===== config.mk =====
export PLATFORM = ihp-sg13g2
export DESIGN_NAME = stu_num_scheduler
export DESIGN_NICKNAME = d
export VERILOG_FILES = /design/src/rtl/stu_num_scheduler_pkg.sv /design/src/rtl/stu_num_scheduler_tick_div.sv /design/src/rtl/stu_num_scheduler.sv
export SDC_FILE = /design/constraint.sdc
export NUM_CORES = 1
export LEC_CHECK = 0
export CORE_UTILIZATION = 40
export DETAILED_ROUTE_END_ITERATION = 10
export DONT_BUFFER_PORTS = 1
export PLACE_DENSITY_LB_ADDON = 0.2
export RECOVER_POWER = 100
export SKIP_LAST_GASP = 1
export SLEW_MARGIN = 20
export SYNTH_ARGS = -nofsm -noshare
export SYNTH_HDL_FRONTEND = slang
export SYNTH_HIERARCHICAL = 1
export SYNTH_SLANG_ARGS = --single-unit

===== constraint.sdc =====
create_clock -name clk -period 3.1 [get_ports clk]
set_clock_uncertainty 0.1 [all_clocks]
set_input_delay 0.62 -clock clk [delete_from_list [all_inputs] [get_ports clk]]
set_output_delay 0.62 -clock clk [all_outputs]
set_load 0.005 [all_outputs]

===== src/rtl/stu_num_scheduler_pkg.sv =====
// rtl/stu_num_scheduler_pkg.sv - shared encodings and helpers for the student-number display sequencer
package stu_num_scheduler_pkg;

    localparam int         BCD_W  = 4;
    localparam logic [3:0] AN_OFF = 4'hF;

    typedef enum logic [1:0] {
        S_IDLE   = 2'd0,
        S_SCROLL = 2'd1,
        S_PAUSE  = 2'd2
    } state_e;

    // Nibble 0 is the most significant nibble of the 32-bit ID.
    function automatic logic [BCD_W-1:0] id_nibble(input logic [31:0] id, input logic [3:0] idx);
        logic [31:0] sh;
        sh = id << {idx[2:0], 2'b00};
        return sh[31:28];
    endfunction

endpackage


===== src/rtl/stu_num_scheduler_tick_div.sv =====
// rtl/stu_num_scheduler_tick_div.sv - wrap counter with a registered one-cycle pulse
//
// Ports:
//   clk   in   system clock, rising edge
//   rst   in   asynchronous reset, active-high
//   wrap  out  combinational, high while the counter sits at DIV-1
//   pulse out  registered, high for the cycle after the counter wraps
module tick_div #(
    parameter int DIV = 2
) (
    input  logic clk,
    input  logic rst,
    output logic wrap,
    output logic pulse
);

    localparam int CW = (DIV > 1) ? $clog2(DIV) : 1;

    logic [CW-1:0] cnt_q;
    logic          pulse_q;

    assign wrap  = (cnt_q == CW'(DIV - 1));
    assign pulse = pulse_q;

    always_ff @(posedge clk or posedge rst) begin
        if (rst) begin
            cnt_q   <= '0;
            pulse_q <= 1'b0;
        end else begin
            cnt_q   <= wrap ? '0 : cnt_q + 1'b1;
            pulse_q <= wrap;
        end
    end

endmodule


===== src/rtl/stu_num_scheduler.sv =====
// rtl/stu_num_scheduler.sv - scrolls a BCD student number through a 4-digit multiplexed window
//
// Ports:
//   clk      in   system clock, rising edge
//   rst      in   asynchronous reset, active-high
//   start    in   pulse: begin scrolling from offset 0
//   stop     in   pulse: return to idle, blank display
//   pause    in   level: freeze the scroll offset
//   p_500ms  out  one-cycle pulse every TICK_DIV clocks
//   display  out  active digit position, 0 = leftmost
//   digit    out  BCD value for the active position
//   an       out  digit enables, active-low
//   blank    out  1 = decoder drives all segments off
//   busy     out  1 while scrolling or paused
module stu_num_scheduler
    import stu_num_scheduler_pkg::*;
#(
    parameter int          TICK_DIV   = 25_000_000,
    parameter int          SCAN_DIV   = 50_000,
    parameter int          NUM_DIGITS = 8,
    parameter logic [31:0] STU_ID     = 32'h15071234
) (
    input  logic             clk,
    input  logic             rst,
    input  logic             start,
    input  logic             stop,
    input  logic             pause,
    output logic             p_500ms,
    output logic [1:0]       display,
    output logic [BCD_W-1:0] digit,
    output logic [3:0]       an,
    output logic             blank,
    output logic             busy
);

    logic tick_pulse, tick_wrap_unused;
    logic scan_wrap, scan_pulse_unused;

    tick_div #(.DIV(TICK_DIV)) u_tick (
        .clk   (clk),
        .rst   (rst),
        .wrap  (tick_wrap_unused),
        .pulse (tick_pulse)
    );

    // Display steps on the wrap edge itself, so the combinational wrap is used here.
    tick_div #(.DIV(SCAN_DIV)) u_scan (
        .clk   (clk),
        .rst   (rst),
        .wrap  (scan_wrap),
        .pulse (scan_pulse_unused)
    );

    state_e           state_q, state_d;
    logic [2:0]       offset_q, offset_d;
    logic [1:0]       display_q, display_d;
    logic [BCD_W-1:0] digit_q;
    logic [3:0]       an_q;
    logic             blank_q;
    logic             busy_q;
    logic [3:0]       win_sum;
    logic [3:0]       win_idx;

    always_comb begin
        state_d   = state_q;
        offset_d  = offset_q;
        display_d = display_q + {1'b0, scan_wrap};

        if (stop) begin
            state_d  = S_IDLE;
            offset_d = '0;
        end else begin
            if (state_q == S_SCROLL && tick_pulse) begin
                offset_d = (offset_q == 3'(NUM_DIGITS - 1)) ? 3'd0 : offset_q + 3'd1;
            end
            case (state_q)
                S_IDLE:   if (start)  state_d = S_SCROLL;
                S_SCROLL: if (pause)  state_d = S_PAUSE;
                S_PAUSE:  if (!pause) state_d = S_SCROLL;
                default:              state_d = S_IDLE;
            endcase
            if (start) begin
                offset_d = '0;
            end
        end

        // Window index from next-state values so digit lines up with the new display/offset.
        // Sum is at most 7+3, so a single conditional subtract implements the modulo.
        win_sum = {1'b0, offset_d} + {2'b00, display_d};
        win_idx = (win_sum >= 4'(NUM_DIGITS)) ? win_sum - 4'(NUM_DIGITS) : win_sum;
    end

    always_ff @(posedge clk or posedge rst) begin
        if (rst) begin
            state_q   <= S_IDLE;
            offset_q  <= '0;
            display_q <= '0;
            digit_q   <= '0;
            an_q      <= AN_OFF;
            blank_q   <= 1'b1;
            busy_q    <= 1'b0;
        end else begin
            state_q   <= state_d;
            offset_q  <= offset_d;
            display_q <= display_d;
            digit_q   <= id_nibble(STU_ID, win_idx);
            an_q      <= (state_d == S_IDLE) ? AN_OFF : ~(4'b0001 << display_d);
            blank_q   <= (state_d == S_IDLE);
            busy_q    <= (state_d != S_IDLE);
        end
    end

    assign p_500ms = tick_pulse;
    assign display = display_q;
    assign digit   = digit_q;
    assign an      = an_q;
    assign blank   = blank_q;
    assign busy    = busy_q;

endmodule

==> results.txt, run 1 <==
----------------------------------------------------
[Global route]
  Global-route wire length before repair ... about 12000 um
  Pin count of the biggest net entering global routing ... 17
  Initial antenna violation count ... 0
  Total congestion overflow ... 0
  Global Route Usage Sum ... 4.57%
  Via count of the first global-routing pass ... roughly 2.1k

[Routing]
  Remaining antenna violation count after routing ... 0
  Total vias in the final route ... between 2k and 2.5k
  DR pass1 iterations ... 4
  Post-route DRC violation count ... 0
  Total detailed-routing wirelength ... ~7400 um
  Via/cell ratio ... approximately 6.2
  DR iter-0 viols ... around 120
  DR WL/cell ... roughly 22 um

[Placed design]
  Final RePlAce weighted congestion ... between 0.4 and 0.5
  Quantity of I/O buffers inserted on ports ... 0
  Worst setup timing slack at the placement stage ... ~1.3 ns
  Dpl cells ... a little over 300
  Dpl hpwl ... about 5500 um

[Clock network]
  Number of buffers added by the clock tree synthesis step ... 17
  Number of sinks driven by the clock tree ... between 50 and 60
  Clock slew at the register clock pins of the worst setup and hold paths ... 0.03 ns
  H-tree Lvls ... 4
  Buffer type at the clock tree root ... sg13g2_buf_4
  Clk Latency, worst-skew pair ... about 0.32 ns
  TritonCTS clock tree ... done
  Longest Clk Path Bufs ... 2
  Number of instances resized during post-cts repair ... 0
  Setup bufs post-CTS ... 0
  Hold buffers post-CTS ... 0

[Die]
  Number of tap cells inserted ... 0
  Area of the die ... approximately 0.023 sq mm
  I/O pin cnt ... 18
  Die Y ... around 150 um
  Initial cell density of the core ... 41.2%
  Standard cell core area ... ~0.013 sq mm
  Total number of placement rows ... 30
  Horizontal die dimension ... 151 um

[STA]
  Final Hold Violating Endpoints ... 0
  Post-route setup TNS ... 0 ns
  Unrepaired setup endpoints after global routing ... false
  Max Fclk ... about 490 MHz
  Time the final worst path needs with I/O delays and setup ... between 2 and 2.5 ns
  Max_slew headroom ... between 70% and 80%
  Final setup violation count ... 0
  Slack of the critical path ... roughly 1.1 ns
  Post-route clock period utilization ... approximately 65%
  Slew Viols, Final ... 0
  Max-fanout violation count ... 1
  Transition time at the pin with the least slew margin ... approximately 0.51 ns

[Synthesis]
  Synthesized netlist cell count ... 303
  Post-Synthesis Net Count ... slightly above 300
  Number of warnings printed during yosys synthesis ... 5
  Mean Syn Cell Area ... 17.9 sq um
  Total standard cell area after synthesis ... 0.00542 sq mm

[Pwr]
  Total power divided by cell area ... around 280 mW/mm^2
  Worst voltage drop across the vdd grid ... 2.39 mV
  Static Leakage ... approximately 0.5 uW

[Worst setup path]
  Critical R2R Capture ... digit[0]$_DFF_PP0_
  Source of the worst register-to-register timing path ... u_scan/cnt_q[1]$_DFF_PP0_
  Worst Path Max Fanout ... 7
  Worst Setup Path Type ... register to register
  Worst endpoint required time ... ~3.2 ns
  Worst reg2reg setup slack ... about 1.1 ns
  Data arrival, critical path ... ~2.1 ns
  R2R cell count ... 8
  Type of element launching the critical path ... register
  Worst setup EP type ... register

[Run status]
  Result of the run ... complete, but fails checks
  Violated checks ... fanout limit

[Worst hold path]
  Sink of the worst hold path ... u_scan/cnt_q[3]$_DFF_PP0_
  Worst hold path cell count ... 1
  Kind of path behind the tightest hold check ... register to register
  Hold Startpoint ... u_scan/cnt_q[3]$_DFF_PP0_

[Cells and area]
  Fill count ... between 700 and 800
  Final net count ... around 330
  Count of placed standard cells in the final layout, fillers left out ... between 300 and 400
  Area growth syn-to-layout ... 5.82%
  Antenna Cells ... 0
  Proportion of layout cells with a drive suffix above 1 ... 8.46%
  Final design utilization ... between 40% and 50%

[Job]
  Number of max-cap violations ... 0

----------------------------------------------------
-- final cells by class --
type / count / area [sq um] / area share (%)
Clock inverter: 6 / 32.7 / 0.569
Clock buffer: 17 / 392 / 6.83
Sequential cell: 58 / 2840 / 49.5
Timing Repair Buffer: 16 / 116 / 2.02
Multi-Input combinational cell: 213 / 2240 / 39.0
Tie cell: 1 / 7.26 / 0.127
Inverter: 20 / 111 / 1.93
-- report_power, final --
part	internal (uW)	switching, uW	total (uW)
combinational	4.99	14.0	19.0
sequential	1010	1.91	1010
clock	393	215	608
-- routing by layer --
metal	up-vias	GRT usage [%]	wire (um)
Metal1	1134	-	-
Metal5	-	0	0
Metal3	19	7.97	3480
Metal2	907	10.6	3840
Metal4	0	0	45
-- critical path, stage by stage, from the launching register on --
cell	delay (ns)
sg13g2_dfrbpq_1	0.21
sg13g2_nand4_1	0.23
sg13g2_nor4_1	0.40
sg13g2_nand2_2	0.14
sg13g2_xor2_1	0.25
sg13g2_inv_1	0.18
sg13g2_a221oi_1	0.18
sg13g2_a221oi_1	0.09
sg13g2_a21o_1	0.12
-- through the flow --
stage	instance area [sq um]	power (uW)	hold slack [ns]
final	5740	1630	0.186
after global routing	5740	1690	0.205
after CTS	5780	1650	0.193
after detailed placement	5360	1040	0.179
after global placement	5360	1040	0.183
after floorplan	5420	1030	0.161
-- worst max-delay path by stage --
stage,from,cells after the start,end,slack (ns)
2_1_floorplan,u_scan/cnt_q[11]$_DFF_PP0_,9,digit[0]$_DFF_PP0_,1.35
3_3_place_gp,u_scan/cnt_q[11]$_DFF_PP0_,9,digit[0]$_DFF_PP0_,1.34
3_5_place_dp,u_scan/cnt_q[1]$_DFF_PP0_,8,digit[0]$_DFF_PP0_,1.26
4_1_cts,u_scan/cnt_q[1]$_DFF_PP0_,8,digit[0]$_DFF_PP0_,1.26
5_1_grt,u_scan/cnt_q[0]$_DFF_PP0_,8,digit[0]$_DFF_PP0_,0.86
6_report,u_scan/cnt_q[1]$_DFF_PP0_,8,digit[0]$_DFF_PP0_,1.07
-- layout by cell type, fill, tap and decap left out, types with 3 or more instances in the layout --
cell / count
sg13g2_o21ai_1: 16
sg13g2_nand3b_1: 4
sg13g2_mux2_1: 3
sg13g2_xnor2_1: 27
sg13g2_nor4_1: 9
sg13g2_buf_1: 16
sg13g2_nor2_1: 29
sg13g2_and3_1: 3
sg13g2_dfrbpq_1: 58
sg13g2_a22oi_1: 4
sg13g2_nand3_1: 15
sg13g2_and2_1: 9
sg13g2_a21oi_1: 16
sg13g2_inv_1: 25
sg13g2_nor3_1: 11
sg13g2_buf_8: 16
sg13g2_nand4_1: 12
sg13g2_nand2_1: 23
sg13g2_xor2_1: 11
sg13g2_nand2b_1: 3
sg13g2_or3_2: 6
-- sequential cells by signal, indices dropped and copies added (netlist names) --
| register | count |
|---|---|
| display | 2 |
| digit | 3 |
| u_tick/pulse | 1 |
| an | 4 |
| offset_q | 3 |
| blank | 1 |
| u_scan/cnt_q | 16 |
| state_q | 2 |
| busy | 1 |
| u_tick/cnt_q | 25 |
Note: power is estimated with default switching activity, not from simulation.
==> inputs of run 2 (changes only) <==
ABC_AREA = 1   (was unset)
clock period = 1.84 ns   (was 3.1 ns; I/O delays follow)
==> run 2 against run 1 <==
Against the previous run: the run still ends with fanout limit unresolved; via count decreased by 10%; power increased by 68%; synthesized cell count decreased by 3.6%; cell area decreased by 3.5%; flip-flop and latch count unchanged; sequential power increased by 68%; fmax increased by 23%; count of clock-buffer cells in the layout unchanged; highest routed layer unchanged.
==> results.txt, run 2 <==
----------------------------------------------------
[Worst setup path]
  Worst reg2reg setup slack ... 0.20 ns
  Critical R2R Capture ... digit[0]$_DFF_PP0_
  Capture point of the worst path ... digit[0]$_DFF_PP0_
  Worst Path Max Fanout ... 5
  Worst setup EP type ... register
  Crit. Startpoint ... u_scan/cnt_q[9]$_DFF_PP0_
  Type of element launching the critical path ... register
  Source of the worst register-to-register timing path ... u_scan/cnt_q[9]$_DFF_PP0_
  Worst endpoint required time ... roughly 2 ns
  R2R cell count ... 11
  Data arrival, critical path ... approximately 1.8 ns
  Worst Setup Path Type ... register to register

[Clock network]
  H-tree Lvls ... 4
  Longest Clk Path Bufs ... 2
  Clock slew at the register clock pins of the worst setup and hold paths ... around 0.030 ns
  Number of buffers added by the clock tree synthesis step ... 17
  Buffer type at the clock tree root ... sg13g2_buf_4
  Number of sinks driven by the clock tree ... 58
  Clk Latency, worst-skew pair ... 0.33 ns
  TritonCTS clock tree ... done

[STA]
  Time the final worst path needs with I/O delays and setup ... 1.64 ns
  Final Hold Violating Endpoints ... 0
  Max Fclk ... 609 MHz
  Worst Hold Margin ... between 0.06 and 0.07 ns
  Slew Viols, Final ... 0
  Unrepaired setup endpoints after global routing ... true
  Max_slew headroom ... slightly below 90%
  Transition time at the pin with the least slew margin ... around 0.3 ns
  Slack of the critical path ... 0.198 ns
  Max-fanout violation count ... 1
  Post-route clock period utilization ... between 80% and 90%
  Final setup violation count ... 0

[Synthesis]
  Mean Syn Cell Area ... roughly 17 sq um
  Post-Synthesis Net Count ... a little under 300
  Synthesized netlist cell count ... about 300
  Total standard cell area after synthesis ... approximately 0.005 sq mm
  Number of warnings printed during yosys synthesis ... 5

[Die]
  Initial cell density of the core ... 41.9%
  Area of the die ... approximately 0.021 sq mm
  I/O pin cnt ... 18
  Number of tap cells inserted ... 0
  Die Y ... 145 um
  Standard cell core area ... ~0.012 sq mm
  Total number of placement rows ... 28
  Horizontal die dimension ... between 100 and 150 um

[Cells and area]
  Most frequent standard cell in the layout excluding fill and tap cells ... sg13g2_inv_1
  Final net count ... between 300 and 400
  Area growth syn-to-layout ... 13.6%
  Most frequent cells in the layout ... sg13g2_inv_1 (62), sg13g2_dfrbpq_1 (58), sg13g2_nand2_1 (29)
  Flip-flop count of the largest register, all copies and words added ... 25
  Sequential cell area ... approximately 0.0028 sq mm
  Fill count ... around 670
  Final design utilization ... a little under half
  Top register by number of flip-flops ... u_tick/cnt_q
  Proportion of layout cells with a drive suffix above 1 ... about 13%
  Antenna Cells ... 0
  Multi-input combinational cell area ... between 0.0015 and 0.002 sq mm

[Routing]
  DR iter-0 viols ... 74
  Metal2 wire length ... between 3000 and 4000 um
  Total vias in the final route ... around 1.8k
  Remaining antenna violation count after routing ... 0
  Total detailed-routing wirelength ... between 6000 and 7000 um
  Routed length on Metal4 ... 18 um
  Routed Metal3 length ... ~2800 um
  DR WL/cell ... 18.5 um
  Post-route DRC violation count ... 0
  DR pass1 iterations ... 4
  Via/cell ratio ... around 5.4

[Global route]
  Initial antenna violation count ... 0
  Pin count of the biggest net entering global routing ... 17
  Global Route Usage Sum ... 4.55%
  Total congestion overflow ... 0
  Via count of the first global-routing pass ... about 2.0k
  Global-route wire length before repair ... 10800 um

[Run status]
  Violated checks ... fanout limit
  Result of the run ... complete, but fails checks

[Placed design]
  Final RePlAce weighted congestion ... roughly 0.47
  Worst setup timing slack at the placement stage ... 0.0885 ns
  Quantity of I/O buffers inserted on ports ... 0
  Dpl hpwl ... 4690 um

[Pwr]
  Overall Power ... roughly 2700 uW
  Worst voltage drop across the vdd grid ... around 4.0 mV
  Total power divided by cell area ... around 500 mW/mm^2
  Static Leakage ... between 0.4 and 0.5 uW

[Worst hold path]
  Kind of path behind the tightest hold check ... input pin to register

[Job]
  Number of max-cap violations ... 0

----------------------------------------------------
-- run 2: cell count changes in the layout (fill, tap and decap cells not counted), moves of 7 or more --
cell,before,now
sg13g2_inv_1,25,62
sg13g2_and2_1,9,1
sg13g2_a21oi_1,16,9
sg13g2_nor2b_1,0,12
sg13g2_o21ai_1,16,4
sg13g2_nor3_1,11,20
sg13g2_nor3_2,0,8
sg13g2_buf_1,16,27
sg13g2_xnor2_1,27,14
-- run 2: worst min-delay path by stage --
| stage | start | endpoint | slack (ns) | cells after the start |
|---|---|---|---|---|
| floorplan | u_scan/cnt_q[1]$_DFF_PP0_ | u_scan/cnt_q[1]$_DFF_PP0_ | 0.16 | 1 |
| global placement | u_scan/cnt_q[1]$_DFF_PP0_ | u_scan/cnt_q[1]$_DFF_PP0_ | 0.17 | 1 |
| detailed placement | u_scan/cnt_q[1]$_DFF_PP0_ | u_scan/cnt_q[1]$_DFF_PP0_ | 0.17 | 1 |
| CTS | stop | state_q[1]$_DFF_PP0_ | 0.006 | 1 |
| global route | pause | state_q[1]$_DFF_PP0_ | 0.05 | 2 |
| finish | pause | state_q[1]$_DFF_PP0_ | 0.06 | 2 |
-- run 2: layout make-up --
class	instances	share of cell area (%)
Sequential cell	58	51.3
Multi-Input combinational cell	172	30.5
Clock buffer	17	7.08
Inverter	60	6.03
Timing Repair Buffer	30	4.30
Clock inverter	6	0.590
Tie cell	1	0.131
-- run 2: per-layer routing --
| layer | share of wire [%] | vias to the layer above | track usage [%] |
|---|---|---|---|
| Metal5 | 0 | - | 0 |
| Metal4 | 0.28 | 0 | 0 |
| Metal3 | 45 | 8 | 7.67 |
| Metal2 | 55 | 771 | 10.9 |
| Metal1 | - | 1066 | - |
-- run 2: metrics by stage --
stage	std cells	cell area, sq um	setup TNS [ns]
6_report	344	5530	0
5_1_grt	344	5530	-0.0262
3_5_place_dp	309	4990	0
4_1_cts	333	5430	0
3_3_place_gp	309	4990	0
2_1_floorplan	292	4870	0
-- run 2: what timing repair did --
action / 4_1_cts / 5_1_grt
resized for setup: 0 / 4
hold buffers: 1 / 1
endpoints found under the hold margin: 1 / 1
setup endpoints to repair: 0 / 6
setup buffers: 0 / 10
-- run 2: where the power goes --
part,switching [uW],total [uW],internal [uW]
Combinational,26.2,37.3,11.1
Sequential,2.58,1700,1700
Clock,349,1010,663
Total,377,2750,2370
-- run 2: critical path: stages (launching register included) --
cell and delay (ns):
sg13g2_dfrbpq_1 0.21, sg13g2_nand2_1 0.06, sg13g2_nor3_1 0.11, sg13g2_nand4_1 0.18
sg13g2_inv_2 0.10, sg13g2_nand2_2 0.06, sg13g2_xnor2_1 0.17, sg13g2_nand2_2 0.11
sg13g2_a21oi_2 0.10, sg13g2_xnor2_1 0.18, sg13g2_nand2_1 0.08, sg13g2_nor2b_1 0.08
==> inputs of run 3 (changes only) <==
SYNTH_HIERARCHICAL = unset   (was 1)
==> run 3 against run 2 <==
Against the previous run: largest cell class unchanged; sequential share of layout area up 0.58 points; synthesized cell count down 1.4%; fmax decreased by 4.2%; cell area decreased by 0.98%; combinational power shrank 3%; non-clock buffer count decreased by 5; global-route usage rose by 0.21 points; core utilization down 0.26 points; the flow still finishes with violations (fanout limit).
==> results.txt, run 3 <==
----------------------------------------------------
[STA]
  Post-route clock period utilization ... 93.2%
  Max-fanout violation count ... 1
  Transition time at the pin with the least slew margin ... approximately 0.23 ns
  Post-route setup TNS ... 0 ns
  Max_slew headroom ... roughly 91%
  Time the final worst path needs with I/O delays and setup ... 1.71 ns
  Unrepaired setup endpoints after global routing ... true
  Max Fclk ... 583 MHz
  Final Hold Violating Endpoints ... 0
  Final setup violation count ... 0
  Slew Viols, Final ... 0

[Synthesis]
  Total standard cell area after synthesis ... between 0.004 and 0.005 sq mm
  Dominant register cell in the synthesized netlist ... sg13g2_dfrbpq_1
  Count of unique library cells instantiated by Yosys ... 24
  Proportion of netlist area held by the largest area contributor ... around three fifths
  Part of the Yosys area used for sequential elements ... 58.9%
  Synthesized netlist cell count ... about 290
  Most instantiated library cell after synthesis ... sg13g2_dfrbpq_1
  Post-synth top area cell ... sg13g2_dfrbpq_1
  Number of warnings printed during yosys synthesis ... 1
  Leading cell types by count after synthesis ... sg13g2_dfrbpq_1 (58), sg13g2_inv_1 (54), sg13g2_nor2_1 (34)
  Post-Synthesis Net Count ... between 200 and 300
  Mean Syn Cell Area ... 16.7 sq um
  Flip-flop and latch count after synthesis ... between 50 and 60
  Ranking of synthesized cells by area ... sg13g2_dfrbpq_1 (59%), sg13g2_inv_1 (6.1%), sg13g2_xnor2_1 (5.4%)

[Global route]
  Pin count of the biggest net entering global routing ... 17
  Via count of the first global-routing pass ... 1874
  Total congestion overflow ... 0
  Global Route Usage Sum ... ~4.8%
  Initial antenna violation count ... 0
  Global-route wire length before repair ... roughly 11000 um

[Die]
  Total number of placement rows ... 28
  Initial cell density of the core ... 41.6%
  Standard cell core area ... about 0.012 sq mm
  Horizontal die dimension ... roughly 140 um
  Die Y ... 145 um
  Number of tap cells inserted ... 0
  Area of the die ... roughly 0.021 sq mm
  I/O pin cnt ... 18

[Cells and area]
  Top register by number of flip-flops ... u_tick.cnt_q
  Fill count ... roughly 680
  Most frequent standard cell in the layout excluding fill and tap cells ... sg13g2_inv_1
  Multi-input combinational cell area ... ~0.0017 sq mm
  Most frequent cells in the layout ... sg13g2_inv_1 (60), sg13g2_dfrbpq_1 (56), sg13g2_nor2_1 (32)
  Sequential cell area ... about 0.0028 sq mm
  Area growth syn-to-layout ... 13.7%
  Final net count ... about 340
  Proportion of layout cells with a drive suffix above 1 ... a little under an eighth
  Antenna Cells ... 0
  Layout Cell Area excl Fill ... ~0.0055 sq mm
  Flip-flop count of the largest register, all copies and words added ... 25

[Routing]
  Total vias in the final route ... approximately 1.9k
  Total detailed-routing wirelength ... ~6500 um
  Post-route DRC violation count ... 0
  Routed Metal3 length ... ~2800 um
  DR iter-0 viols ... 89
  Top layer in use ... Metal4
  DR WL/cell ... between 15 and 20 um
  Routed length on Metal4 ... approximately 120 um
  DR pass1 iterations ... 4
  Metal2 wire length ... about 3600 um
  Remaining antenna violation count after routing ... 0
  Via/cell ratio ... 5.59

[Run status]
  Result of the run ... complete, but fails checks
  Violated checks ... fanout limit

[Job]
  Number of max-cap violations ... 0

[Worst setup path]
  Type of element launching the critical path ... register
  Worst setup EP type ... register
  R2R cell count ... 14
  Worst reg2reg setup slack ... 0.13 ns
  Crit-path cells ... nand2_1 > nor2b_2 > nand2_1 > nor2_2 > nand3_1 > nor3_2 > nand2_1 > nor2b_1 > nand2_1 > nor2_2 > nand2_1 > inv_1 > nor2_1 > nor3_1
  Source of the worst register-to-register timing path ... u_scan.cnt_q[0]$_DFF_PP0_
  Worst endpoint required time ... between 1.5 and 2 ns
  Worst Path Max Fanout ... 4
  CP most frequent cell ... sg13g2_nand2_1
  Critical R2R Capture ... u_scan.cnt_q[15]$_DFF_PP0_
  Crit path max-delay cell type ... sg13g2_dfrbpq_1
  Data arrival, critical path ... between 1.5 and 2 ns
  Worst Setup Path Type ... register to register
  Crit-path leading delay family ... simple AND/OR/NAND/NOR gates
  Worst stage delay on the critical path ... between 0.2 and 0.25 ns
  Sum of buffers and inverters on the critical path ... 1

[Worst hold path]
  Worst hold path cell count ... 2
  Sink of the worst hold path ... state_q[1]$_DFF_PP0_
  Kind of path behind the tightest hold check ... input pin to register
  Hold Startpoint ... pause

[Clock network]
  H-tree Lvls ... 4
  Clock slew at the register clock pins of the worst setup and hold paths ... 0.03 ns
  TritonCTS clock tree ... done
  Number of buffers added by the clock tree synthesis step ... 17
  Buffer type at the clock tree root ... sg13g2_buf_4
  Number of sinks driven by the clock tree ... 58
  Longest Clk Path Bufs ... 2
  Clk Latency, worst-skew pair ... between 0.3 and 0.4 ns

[Placed design]
  Final RePlAce weighted congestion ... just under 0.5
  Dpl hpwl ... ~4800 um
  Area of placed instances ... 0.00497 sq mm
  Quantity of I/O buffers inserted on ports ... 0

[Pwr]
  Worst voltage drop across the vdd grid ... approximately 6.7 mV
  Static Leakage ... 0.409 uW
  Total power divided by cell area ... 505 mW/mm^2

----------------------------------------------------
## run 3: timing repair
item | in CTS | in global routing
hold buffers | 1 | 1
endpoints found under the setup margin | 0 | 9
gates resized for setup | 0 | 11
setup buffers | 0 | 3
endpoints found under the hold margin | 1 | 1
## run 3: metrics by stage
stage | utilization (%) | power, uW | instances | setup slack (ns) | hold slack, ns
4_1_cts | 46.7 | 2790 | 331 | 0.0941 | 0.00273
6_report | 47.3 | 2770 | 335 | 0.126 | 0.0643
3_5_place_dp | 42.9 | 1750 | 307 | 0.103 | 0.163
5_1_grt | 47.3 | 2860 | 335 | -0.0125 | 0.0461
2_1_floorplan | - | 1740 | 288 | 0.147 | 0.148
3_3_place_gp | 42.9 | 1750 | 307 | 0.166 | 0.158
## run 3: worst max path at each step
stage / startpoint / endpoint / slack, ns / cells after the start
after CTS: u_scan.cnt_q[0]$_DFF_PP0_ / digit[0]$_DFF_PP0_ / 0.09 / 12
after global placement: u_scan.cnt_q[0]$_DFF_PP0_ / digit[0]$_DFF_PP0_ / 0.17 / 12
after detailed placement: u_scan.cnt_q[0]$_DFF_PP0_ / digit[0]$_DFF_PP0_ / 0.10 / 12
final: u_scan.cnt_q[0]$_DFF_PP0_ / u_scan.cnt_q[15]$_DFF_PP0_ / 0.13 / 14
after global routing: u_tick.cnt_q[0]$_DFF_PP0_ / u_tick.cnt_q[24]$_DFF_PP0_ / -0.01 / 10
after floorplan: rst / an[0]$_DFF_PP1_ / 0.15 / 1
## run 3: cell type report
| class | count | share of cell area [%] |
|---|---|---|
| sequential | 58 | 51.9 |
| timing repair buffer | 25 | 3.71 |
| clock buffer | 17 | 7.15 |
| inverter | 55 | 5.50 |
| clock inverter | 6 | 0.596 |
| multi-input combinational | 173 | 31.0 |
| tie | 1 | 0.132 |
## run 3: logic make-up after synthesis
kind of cell	after synthesis	share of synthesized area, %
AOI/OAI and AO/OA	11	2.15
DFF	58	58.9
other	1	0.151
and+or+nand+nor	138	25.1
xor gates and xnor gates	24	7.23
buffers and inverters	56	6.40
## run 3: power breakdown
| group | total (uW) | switching [uW] | internal, uW |
|---|---|---|---|
| clock network | 1030 | 364 | 663 |
| logic | 36.3 | 25.6 | 10.6 |
| registers | 1700 | 2.97 | 1700 |
| total | 2770 | 393 | 2370 |
## run 3: routing by layer
layer / global-route usage [%] / up-vias
Metal4: 0 / 0
Metal2: 12.4 / 801
Metal1: - / 1047
Metal5: 0 / -
Metal3: 7.32 / 26
